## src/rtl/offset_range_check.sv

```systemverilog
// offset_range_check: unsigned inclusive window comparator [low, low+delta] with registered edge flags
module offset_range_check #(
    parameter int WIDTH = 32
) (
    input  logic             clock,
    input  logic             reset,
    input  logic [WIDTH-1:0] low,
    input  logic [WIDTH-1:0] delta,
    input  logic [WIDTH-1:0] val,
    output logic             is_between,
    output logic             below,
    output logic             above,
    output logic             at_start,
    output logic             at_end,
    output logic             in_q,
    output logic             entered,
    output logic             exited
);
    logic [WIDTH:0] hi;
    always_comb begin
        hi         = {1'b0, low} + {1'b0, delta};
        below      = val < low;
        above      = {1'b0, val} > hi;
        is_between = ~below & ~above;
        at_start   = val == low;
        at_end     = {1'b0, val} == hi;
    end
    always_ff @(posedge clock or negedge reset) begin
        if (!reset) begin
            in_q    <= 1'b0;
            entered <= 1'b0;
            exited  <= 1'b0;
        end else begin
            in_q    <= is_between;
            entered <= is_between & ~in_q;
            exited  <= ~is_between & in_q;
        end
    end
endmodule

```

## config.mk

```make
export PLATFORM = ihp-sg13g2
export DESIGN_NAME = offset_range_check
export DESIGN_NICKNAME = d
export VERILOG_FILES = /design/src/rtl/offset_range_check.sv
export SDC_FILE = /design/constraint.sdc
export NUM_CORES = 1
export LEC_CHECK = 0
export BUFFER_PORTS_ARGS = -buffer_cell sg13g2_buf_2
export CAP_MARGIN = 5
export CORE_ASPECT_RATIO = 1.1
export CORE_UTILIZATION = 25
export CTS_CLUSTER_SIZE = 4
export DETAILED_ROUTE_END_ITERATION = 16
export PLACE_DENSITY = 0.46
export SLEW_MARGIN = 20
export SYNTH_ARGS = -nofsm -noshare
export SYNTH_HDL_FRONTEND = slang
export SYNTH_SLANG_ARGS = --single-unit
```

## constraint.sdc

```tcl
create_clock -name clock -period 2.8 [get_ports clock]
set_input_delay 0.28 -clock clock [delete_from_list [all_inputs] [get_ports clock]]
set_output_delay 0.28 -clock clock [all_outputs]
set_load 0.1 [all_outputs]
```

# [Word level (Yosys, flattened, before mapping)]
# Cells that the tools add are included.
# W data, S select, Z words.
[totals] ff_bits=3 input_bits=98 output_inout_bits=8 wordCells=15
[classes] n_addsub=1 magnitude_cmp=2 eq_ne=2 bitwise_logic=7
[ops] operator="$add A32 B32 Y33" n=1
[ops] operator="$eq A32 B33 Y1" n=1
[ops] operator="$gt A32 B33 Y1" n=1
[ops] operator="$eq A32 B32 Y1" n=1
[ops] operator="$lt A32 B32 Y1" n=1
[ops] operator="$not A1 Y1" n=4
[ops] operator="$and A1 B1 Y1" n=3

# [Logic depth before layout (Yosys ltp)]
# Gate-level depths: netlist of the first run.
[logic_depth] word_depth=6 depth_mapped=17 mapped_depth_nobuf=13

# [Worst setup path after synthesis of the first run]
# OpenSTA, ideal clock, no wires.
[synth_path] path_kind="input port to flip-flop" from="in delta[0]" to="reg in_q" setup_time_ps=315 arrival_time_ps=3851 required_ps=2485 slack_ps=-1367 cell_stages=17 path_buffers=4 cell_sequence="buf_4 -> a21o_1 -> a21oi_2 -> a22oi_1 -> a221oi_1 -> buf_4 -> o21ai_1 -> buf_4 -> nand3_1 -> buf_4 -> nand3_1 -> a221oi_1 -> nor2_2 -> nor3_1 -> a22oi_1 -> a221oi_1 -> nor2_1"
[synth_between] elab_chain_len=4
[synth_rtl] item="from (decl)" line_no="8" text="input logic [WIDTH-1:0] delta,"
[synth_rtl] item="$add A32 B32 Y33" line_no="21" text="hi = {1'b0, low} + {1'b0, delta};"
[synth_rtl] item="$gt A32 B33 Y1" line_no="23" text="above = {1'b0, val} > hi;"
[synth_rtl] item="net above" line_no="12" text="output logic above,"
[synth_rtl] item="$not A1 Y1" line_no="24" text="is_between = ~below & ~above;"
[synth_rtl] item="$and A1 B1 Y1" line_no="24"
[synth_rtl] item="net is_between" line_no="10" text="output logic is_between,"
[synth_rtl] item="to (signal assigned)" line_no="34" text="in_q <= is_between;"
[synth_rtl] item="to (decl)" line_no="15" text="output logic in_q,"
# The timed path passes the listed nets, and every way through them passes these cells.

# [Worst setup path in the final report of the first run]
[layout_path] from="in delta[11]" to="out is_between"
[layout_between] elab_chain_len=4
[layout_rtl] item="$add A32 B32 Y33" line_no="21"
[layout_rtl] item="$gt A32 B33 Y1" line_no="23"
[layout_rtl] item="$not A1 Y1" line_no="24"
[layout_rtl] item="$and A1 B1 Y1" line_no="24"
[layout_rtl] item="to (decl)" line_no="10"
# Every way passes these cells.

==> summary.txt, run 1 <==
Run status
  – Outcome: finished, violations left
  – Failing checks: negative setup slack

Routing
  – Final WL: 28800 um
  – Vias per cell: 5.87
  – Wirelength per Cell: 23.1 um
  – Routed Antenna Nets: 0
  – DR vias: 7298
  – Drt pass-1 iters: 4
  – 1st-iter DRT viols: 417
  – Drt drc: 0

Logic synthesis
  – Synth Flop Type: dfrbpq_1
  – Synth warnings: 1
  – Synth top area share: 8.68%
  – Distinct cells, synth: 37
  – Synth top area cells: xnor2_1, o21ai_1, a221oi_1, xor2_1, nor2_1
  – Mapped Nets: 1013
  – Mapped Cells: 915
  – Top cells by count, synth: o21ai_1, nor2_1, nand2_1
  – Sequential area share after synthesis: 1.54%
  – Number of synthesized register bits: 3
  – Post-synthesis area per instance: 10.4 sq um
  – Top-count cell post-synth: o21ai_1
  – Synth Cell Area: 9530 sq um
  – Synth area leader: xnor2_1

STA
  – Final Worst Setup Slack: -0.230 ns
  – Fin. Hold Viols: 0
  – Setup TNS: -0.616 ns
  – Final slew viol count: 0
  – Final setup viols: 4
  – Max Clk Rate: 0.330 GHz
  – Max-fanout violation count: 0
  – Post-Route Skew: 0.000920 ns
  – RSZ-0062 raised after global routing: yes
  – Worst Tran Pin Value: 0.363 ns
  – Period utilisation layout: 108%
  – Final min period: 3.03 ns
  – Slew margin rel.: 85.5%

Setup path
  – Startpoint type of the worst setup path: input port
  – CP Class: input port to output pin
  – Crit-path max FO: 6
  – Cell breakdown of the critical path: buf_2 > a21o_1 > a21o_1 > or3_1 > buf_1 > a21o_1 > a221oi_1 > nand3_1 > and3_2 > nor4_2 > nand4_1 > buf_1 > buf_1 > a21o_1 > nor4_2 > a221oi_1 > nor2_2 > buf_16
  – Worst Path Required: 2.52 ns
  – Worst path max stage delay: 0.22 ns
  – Cell repeated most along the worst path: a21o_1
  – Crit path buf inv count: 5
  – Nature of the critical path endpoint: output pin
  – Largest delay share family, worst path: simple AND/OR/NAND/NOR gates
  – Critical Path AT: 2.75 ns
  – Critical-path top delay cell: a221oi_1

Floorplanning
  – Core Box Area: 37200 sq um
  – Die X: 221 um
  – Initial Util: 25.6%
  – Chip height: 240 um
  – Well-Tap Cells: 0
  – Cell row count: 53
  – I/O Pins: 106
  – Die area: 53000 sq um

CTS
  – Clock Path Buffers: 2
  – Hold_buf cts: 0
  – Total CTS buffers: 3
  – CTS H-Tree Depth: 1
  – Clock transition at path regs: 0.02 ns
  – Clk root buf: buf_8
  – Worst-Skew Late Latency: 0.12 ns
  – TritonCTS clock tree: built
  – # clock sinks: 3

Power
  – Power per cell area: 98.0 nW/um^2
  – Cell leakage power: 1.58 uW
  – Worst IR drop on VDD: 1.68 mV

GRT
  – GRT Util Overall: 6.98%
  – Overflow after GRT: 0
  – Vias in the first global route: 7300
  – Initial antenna violation count: 0
  – Largest net degree at the start of global routing: 9
  – First-pass GRT wire length: 45000 um

Finish
  – P&R area growth vs syn: 29.0%
  – Seq. cell area: 147 sq um
  – Fillers: 2710
  – Footprint of the multi-input gates: 8320 sq um
  – N_diodes: 0
  – Nets: 1343
  – Final non-filler cell total: 1244
  – Ratio of cells with drive above 1 in the final layout: 14.3%

Placement
  – RD Place Congestion: 0.508
  – Post-DP HPWL: 25500 um
  – Port Buf Inserts: 105
  – Post-Place Cells: 1215

Run
  – Max Cap Viol: 0

Hold path
  – Min-Delay Path Class: flip-flop to flip-flop
-- layout make-up --
cell class	instances	share of cell area (%)
clock buffer	3	0.575
clock inverter	1	0.0443
inverter	47	2.08
multi-input combinational	781	67.7
sequential	3	1.20
timing repair buffer	409	28.4
-- path summary, 6_finish.rpt --
path	startpoint	end	slack, ns	cells after the start
worst max-delay path	delta[11]	is_between	-0.23	18
worst min-delay path	in_q	entered	0.29	1
worst max register to register	in_q	exited	2.21	3
worst min register to register	in_q	entered	0.29	1
max in group asynchronous	reset	exited	2.44	1
min in group asynchronous	reset	in_q	0.34	1
-- layout by cell type (no fill, tap or decap), types with 17 or more instances in the layout --
master and count:
a21oi_1 57, nor2b_1 27, and2_1 20, a21o_1 41, nand3_1 49, a221oi_1 44, and3_1 19, xor2_1 41
or2_1 17, o21ai_1 83, inv_1 48, nand2b_1 30, nor3_1 23, buf_1 262, nand4_1 22, xnor2_1 57
nand2_1 71, nor2_1 78, buf_2 134, a22oi_1 24
-- power by group --
group / switching, uW / internal (uW) / total, uW
logic: 575 / 456 / 1030
registers: 2.64 / 69.7 / 72.3
clock network: 20.4 / 79.4 / 101
-- flip-flops by register name, indices dropped and copies added, names as in the netlist --
name     flops
entered      1
in_q         1
exited       1
-- what timing repair did --
action	CTS	global route
resized for setup	8	23
setup buffers	8	17
pin swaps	18	45
endpoints found under the setup margin	4	7
-- worst reg2reg max path, stage delays in order (launching register included) --
cell,delay (ns)
dfrbpq_1,0.20
inv_1,0.05
a221oi_1,0.09
a21o_1,0.13
-- metrics by stage --
| step | power (uW) | cell area (sq um) | hold WS [ns] | worst slack, ns | util, % |
|---|---|---|---|---|---|
| 3_3_place_gp | 1060 | 11800 | 0.307 | -0.280 | 31.8 |
| 2_1_floorplan | 724 | 9580 | 0.377 | -1.03 | - |
| 6_report | 1200 | 12300 | 0.287 | -0.230 | 33.0 |
| 3_5_place_dp | 1060 | 11800 | 0.287 | -0.321 | 31.8 |
| 5_1_grt | 1310 | 12300 | 0.308 | -0.408 | 33.0 |
| 4_1_cts | 1180 | 12000 | 0.296 | -0.238 | 32.3 |
-- routing by layer --
| metal | vias to the layer above | wire length [um] | GRT usage, % |
|---|---|---|---|
| Metal1 | 3899 | - | - |
| Metal2 | 3258 | 15600 | 17.5 |
| Metal3 | 139 | 12300 | 10.9 |
| Metal4 | 2 | 882 | 0.0732 |
| Metal5 | - | 2 | 0 |
-- kinds of logic after synthesis --
| family | Yosys count | share of synthesized area [%] |
|---|---|---|
| buf+inv | 131 | 12.2 |
| compound gates | 251 | 28.5 |
| flops | 3 | 1.54 |
| mux | 6 | 1.14 |
| simple gates | 426 | 41.7 |
| xor+xnor | 98 | 14.9 |
No activity file was read; power rests on OpenSTA's default activity.
==> run 2, diff against run 1 <==
- BUFFER_PORTS_ARGS: -buffer_cell sg13g2_buf_2 -> -buffer_cell sg13g2_buf_4
==> run 2 against run 1 <==
Net effect: the flow still finishes with violations (negative setup slack); global-route usage shrank 0.062 points; critical path depth grew 2; first-iteration DRC count shrank 11%; clock power is essentially flat; routed wire length grew 0.12%; critical path type unchanged; largest power group unchanged.
==> summary.txt, run 2 (synthesis gave the netlist of run 1 again) <==
Routing
  – 1st-iter DRT viols: 370 (-11%)
  – Final WL: 28800 um (+0.12%)
  – Drt pass-1 iters: 5 (+1)
  – Routed Antenna Nets: 0 (unchanged)
  – Metal4 WL: 968 um (+9.8%)
  – Vias per cell: 5.92 (+0.88%)
  – DR vias: 7315 (+0.23%)
  – DR WL Metal3: 12400 um (+0.61%)
  – Metal2 wire length: 15500 um (-0.80%)
  – DR top layer: Metal4
  – Drt drc: 0 (unchanged)
  – Wirelength per Cell: 23.3 um (+0.77%)

STA
  – Max-fanout violation count: 0 (unchanged)
  – Final Worst Setup Slack: -0.294 ns (-0.0637 ns)
  – WHS: 0.300 ns (+0.0132 ns)
  – Period utilisation layout: 110% (+2.3 points)
  – Final slew viol count: 0 (unchanged)
  – Fin. Hold Viols: 0 (unchanged)
  – Final setup viols: 3 (-1)
  – Max Clk Rate: 0.323 GHz (-2.1%)
  – Setup TNS: -0.733 ns (-0.117 ns)
  – Slew margin rel.: 87.8% (+2.3 points)
  – RSZ-0062 raised after global routing: yes
  – Worst Tran Pin Value: 0.305 ns (-0.0577 ns)
  – Post-Route Skew: 0.000138 ns (-0.000782 ns)
  – Final min period: 3.09 ns (+0.0637 ns)

CTS
  – Hold_buf cts: 0 (unchanged)
  – Total CTS buffers: 3 (unchanged)
  – Worst-Skew Late Latency: 0.12 ns (about the same)
  – Clock transition at path regs: 0.02 ns (about the same)
  – TritonCTS clock tree: built
  – # clock sinks: 3 (unchanged)
  – Clock Path Buffers: 2 (unchanged)
  – CTS H-Tree Depth: 1 (unchanged)
  – Clk root buf: buf_8

Finish
  – Commonest non-fill, non-tap cell in the layout: buf_1
  – Nets: 1335 (-0.60%)
  – P&R area growth vs syn: 33.2%
  – N_diodes: 0 (unchanged)
  – Largest regs: entered (1), exited (1), in_q (1)
  – Ratio of cells with drive above 1 in the final layout: 14.3% (about the same)
  – Cell area after layout: 12700 sq um (+3.3%)
  – Commonest cells after routing, fill and taps aside: buf_1, buf_4, o21ai_1

Power
  – Worst IR drop on VDD: 2.66 mV (+58%)
  – Switch share: 48.3% (-1.3 points)
  – Clock share of power: 8.1% (-0.3 points)
  – Sequential fraction of design power: 6.0% (about the same)
  – Power per cell area: 96.3 nW/um^2 (-1.7%)
  – Gate power share: 85.9% (+0.3 points)
  – Sw power: 591 uW (-1.1%)
  – Power Internal: 630 uW (+4.1%)
  – Cell leakage power: 1.57 uW (-0.50%)

Placement
  – Post-DP HPWL: 25300 um (-0.52%)
  – Port Buf Inserts: 105 (unchanged)
  – Place WS: -0.343 ns (-0.0227 ns)
  – RD Place Congestion: 0.505 (-0.57%)
  – Placed cell area: 12100 sq um (+2.3%)

Hold path
  – Worst Min Path Start: in_q
  – Worst hold path depth: 1 (unchanged)
  – Hold Path Sink: entered
  – Min-Delay Path Class: flip-flop to flip-flop

GRT
  – Largest net degree at the start of global routing: 9 (unchanged)
  – GRT Util Overall: 6.92% (-0.062 points)
  – First-pass GRT wire length: 44600 um (-0.75%)
  – Vias in the first global route: 7197 (-1.4%)
  – Overflow after GRT: 0 (unchanged)
  – Initial antenna violation count: 0 (unchanged)

Run
  – Max Cap Viol: 0 (unchanged)

Floorplanning
  – Die area: 53000 sq um (unchanged)
  – Die X: 221 um (unchanged)
  – Well-Tap Cells: 0 (unchanged)
  – Initial Util: 25.6% (unchanged)
  – I/O Pins: 106 (unchanged)
  – Core Box Area: 37200 sq um (unchanged)
  – Chip height: 240 um (unchanged)
  – Cell row count: 53 (unchanged)

Run status
  – Failing checks: negative setup slack
  – Outcome: finished, violations left

Setup path
  – CP Class: input port to output pin
  – Worst reg2reg path depth: 3 (unchanged)
  – Startpoint type of the worst setup path: input port
  – Worst reg2reg endpoint: exited
  – Setup slack, reg-to-reg: 2.19 ns (-0.02 ns)
  – Critical Path AT: 2.81 ns (+0.06 ns)
  – Nature of the critical path endpoint: output pin
  – Crit-path max FO: 3 (-3)
  – Worst reg2reg startpoint: in_q
  – Worst Path Required: 2.52 ns (about the same)
-- run 2: worst max path at each step --
stage | start | endpoint | slack, ns | depth (start not counted)
finish | delta[8] | is_between | -0.29 | 20
global route | delta[8] | is_between | -0.42 | 20
CTS | low[4] | is_between | -0.22 | 20
detailed placement | low[0] | is_between | -0.34 | 17
global placement | low[0] | is_between | -0.31 | 17
floorplan | low[0] | is_between | -1.03 | 17
-- run 2: power by group through the flow --
stage / clock [uW] / combinational, uW / sequential, uW
2_1_floorplan: 0 / 621 / 102
3_3_place_gp: 0 / 997 / 73.2
3_5_place_dp: 0 / 998 / 73.1
4_1_cts: 99.1 / 1040 / 72.7
5_1_grt: 101 / 1160 / 73.7
6_report: 99.5 / 1050 / 73.1
-- run 2: final cells by class --
cell class,instances,area [sq um]
Sequential cell,3,147
Clock buffer,3,70.8
Timing Repair Buffer,401,3940
Inverter,47,256
Fill cell,2664,24500
Multi-Input combinational cell,781,8280
Clock inverter,1,5.44
-- run 2: timing repair --
action                     4_1_cts  5_1_grt
pin swaps                       37       31
setup endpoints to repair        3        7
gates cloned                     0        0
resized for setup               18       10
setup buffers                   32       17
-- run 2: worst max-delay path, cell delays in order --
cell	delay (ns)
buf_16	0.06
buf_8	0.07
a21o_1	0.11
a221oi_1	0.15
o21ai_1	0.12
buf_2	0.10
a21o_1	0.14
a221oi_1	0.22
nand3_1	0.16
and3_1	0.14
or4_1	0.23
a221oi_1	0.21
buf_1	0.12
a221oi_1	0.07
buf_2	0.11
a221oi_1	0.15
a221oi_1	0.07
buf_2	0.11
nor2_2	0.08
buf_8	0.13
-- run 2: per-stage QoR --
step	power [uW]	util (%)	cells
after floorplan	724	-	915
after global placement	1070	32.5	1188
after detailed placement	1070	32.5	1188
after CTS	1210	33.7	1224
after global routing	1330	34.1	1236
final	1220	34.1	1236
-- run 2: routing by layer --
| layer | vias to the layer above | global-route usage (%) |
|---|---|---|
| Metal1 | 3887 | - |
| Metal4 | 0 | 0.0163 |
| Metal3 | 148 | 10.9 |
| Metal5 | - | 0 |
| Metal2 | 3280 | 17.3 |
==> run 3, diff against run 2 <==
- BUFFER_PORTS_ARGS: -buffer_cell sg13g2_buf_4 -> unset
- DONT_BUFFER_PORTS: unset -> 1
- PLACE_DENSITY: 0.46 -> 0.43
==> run 3 against run 2 <==
Net effect: the flow still finishes with violations (negative setup slack); via count fell by 9.4%; first-iteration DRC count rose by 23%; utilization fell by 6.4 points; sequential cell count unchanged; sequential power increased by 42%; sequential share of layout area up 0.27 points; setup slack improved by 0.22 ns; maximum frequency up 7.5%; combinational power decreased by 23%; die area stayed put; largest cell class unchanged.
==> summary.txt, run 3 (synthesis gave the netlist of run 1 again) <==
Run status
  – Outcome: finished, violations left
  – Failing checks: negative setup slack

Floorplanning
  – Initial Util: 25.6% (unchanged)
  – I/O Pins: 106 (unchanged)
  – Core Box Area: 37200 sq um (unchanged)
  – Die X: 221 um (unchanged)
  – Well-Tap Cells: 0 (unchanged)
  – Die area: 53000 sq um (unchanged)
  – Chip height: 240 um (unchanged)
  – Cell row count: 53 (unchanged)

STA
  – Final slew viol count: 0 (unchanged)
  – Max-fanout violation count: 0 (unchanged)
  – Slew margin rel.: 80.5% (-7.4 points)
  – Period utilisation layout: 103% (-7.7 points)
  – RSZ-0062 raised after global routing: yes
  – Max Clk Rate: 0.348 GHz (+7.5%)
  – Setup TNS: -0.149 ns (+0.583 ns)
  – Final Worst Setup Slack: -0.0767 ns (+0.217 ns)
  – Worst Tran Pin Value: 0.490 ns (+0.185 ns)
  – Post-Route Skew: 0.000319 ns (+0.000181 ns)
  – Final setup viols: 3 (unchanged)
  – Fin. Hold Viols: 0 (unchanged)
  – Final min period: 2.88 ns (-0.217 ns)

Setup path
  – Critical Path AT: 2.60 ns (-0.21 ns)
  – Crit-path max FO: 6 (+3)
  – Critical-path top delay cell: or4_1
  – Worst path max stage delay: 0.20 ns (-0.03 ns)
  – CP Class: input port to output pin
  – Startpoint type of the worst setup path: input port
  – Worst Path Required: 2.52 ns (about the same)
  – Cell repeated most along the worst path: a221oi_1
  – Cell breakdown of the critical path: a21o_1 > a21oi_2 > a221oi_1 > buf_2 > o21ai_1 > buf_2 > buf_1 > buf_1 > nand3_1 > buf_4 > nand4_1 > nand4_1 > or4_1 > or4_1 > a221oi_1 > a221oi_1 > a221oi_1 > buf_2 > buf_16
  – Nature of the critical path endpoint: output pin

Routing
  – DR vias: 6631 (-9.4%)
  – Drt pass-1 iters: 5 (unchanged)
  – Vias per cell: 6.47 (+9.3%)
  – Final WL: 28300 um (-1.7%)
  – Metal4 WL: 734 um (-24%)
  – 1st-iter DRT viols: 454 (+23%)
  – DR WL Metal3: 13000 um (+5.1%)
  – Drt drc: 0 (unchanged)
  – Metal2 wire length: 14600 um (-5.7%)
  – Wirelength per Cell: 27.6 um (+19%)
  – Routed Antenna Nets: 0 (unchanged)

Placement
  – Placed cell area: 9950 sq um (-18%)
  – Post-DP HPWL: 24700 um (-2.5%)
  – RD Place Congestion: 0.486 (-3.7%)
  – Port Buf Inserts: 0 (-100%)
  – Post-Place Cells: 998 (-16%)

Finish
  – Cell area after layout: 10300 sq um (-19%)
  – Commonest non-fill, non-tap cell in the layout: buf_1
  – Largest regs: entered (1), exited (1), in_q (1)
  – N_diodes: 0 (unchanged)
  – Ratio of cells with drive above 1 in the final layout: 5.85% (-8.5 points)
  – Commonest cells after routing, fill and taps aside: buf_1, o21ai_1, nor2_1
  – Nets: 1124 (-16%)
  – Final non-filler cell total: 1025 (-17%)
  – P&R area growth vs syn: 8.38%
  – Fillers: 2722 (+2.2%)

Power
  – Clock share of power: 10.0% (+1.9 points)
  – Cell leakage power: 1.69 uW (+7.7%)
  – Gate power share: 79.8% (-6.1 points)
  – Power per cell area: 98.3 nW/um^2 (+2.2%)
  – Switch share: 48.6% (+0.29 points)
  – Worst IR drop on VDD: 3.39 mV (+27%)
  – Power Internal: 520 uW (-17%)
  – Overall power: 1020 uW (-17%)
  – Sequential fraction of design power: 10.2% (+4.2 points)
  – Sw power: 494 uW (-16%)

CTS
  – Total CTS buffers: 3 (unchanged)
  – TritonCTS clock tree: built
  – Clock transition at path regs: 0.02 ns (about the same)
  – Clk root buf: buf_8
  – Clock Path Buffers: 2 (unchanged)
  – Worst-Skew Late Latency: 0.12 ns (about the same)
  – Hold_buf cts: 0 (unchanged)
  – # clock sinks: 3 (unchanged)
  – CTS H-Tree Depth: 1 (unchanged)

Hold path
  – Min-Delay Path Class: input port to asynchronous set/reset pin

GRT
  – Vias in the first global route: 6516 (-9.5%)
  – Overflow after GRT: 0 (unchanged)
  – GRT Util Overall: 6.86% (-0.058 points)
  – First-pass GRT wire length: 43200 um (-3.2%)
  – Largest net degree at the start of global routing: 15 (+6)
  – Initial antenna violation count: 0 (unchanged)

Run
  – Max Cap Viol: 0 (unchanged)
[run 3: cell types whose count changed in the layout (fill, tap and decap cells not counted), moves of 2 or more]
cell	before	now
buf_4	102	4
nor2_1	78	76
buf_8	12	7
buf_2	39	21
nor2_2	3	5
buf_1	249	160
[run 3: routing by layer]
layer	part of all wire [%]	GRT usage, %	vias to the layer above
Metal5	0	0	-
Metal4	2.6	0.0325	0
Metal3	46	11.4	133
Metal2	52	16.4	3048
Metal1	-	-	3450
[run 3: worst max-delay path, delay by kind of cell]
family,cells,cell delay [ns]
buf+inv,7,0.75
simple gates,5,0.64
compound gates,7,0.93
[run 3: path summary, 6_finish.rpt]
| check | startpoint | end | slack [ns] | cells after the start |
|---|---|---|---|---|
| worst min register to register | in_q | entered | 0.61 | 1 |
| worst min-delay path | reset | entered | 0.26 | 0 |
| worst max-delay path | delta[0] | above | -0.08 | 19 |
| min in group clock | val[31] | exited | 0.40 | 3 |
| worst max register to register | in_q | exited | 1.85 | 3 |
| max in group asynchronous | reset | exited | 2.52 | 0 |
[run 3: what timing repair did]
item,CTS,global route
pin swaps,28,12
setup buffers,19,5
gates resized for setup,9,10
hold endpoints to repair,0,0
endpoints found under the setup margin,4,5
[run 3: power groups by stage]
stage,Clock (uW),Combinational (uW),Sequential (uW)
final,101,811,104
after global routing,103,903,104
after CTS,101,795,104
after detailed placement,0,772,104
after global placement,0,774,104
after floorplan,0,621,102
[run 3: per-stage QoR]
| step | utilization, % | setup WS, ns | hold WS [ns] |
|---|---|---|---|
| 4_1_cts | 27.5 | -0.126 | 0.257 |
| 6_report | 27.8 | -0.0767 | 0.258 |
| 2_1_floorplan | - | -1.03 | 0.377 |
| 5_1_grt | 27.8 | -0.321 | 0.256 |
| 3_5_place_dp | 26.7 | -0.331 | 0.379 |
| 3_3_place_gp | 26.7 | -0.379 | 0.379 |
[run 3: area by class of cell]
type | count | area, sq um | share of cell area, %
Clock buffer | 3 | 70.8 | 0.685
Inverter | 47 | 256 | 2.48
Clock inverter | 1 | 5.44 | 0.0527
Timing Repair Buffer | 190 | 1550 | 15.0
Multi-Input combinational cell | 781 | 8300 | 80.4
Sequential cell | 3 | 147 | 1.42
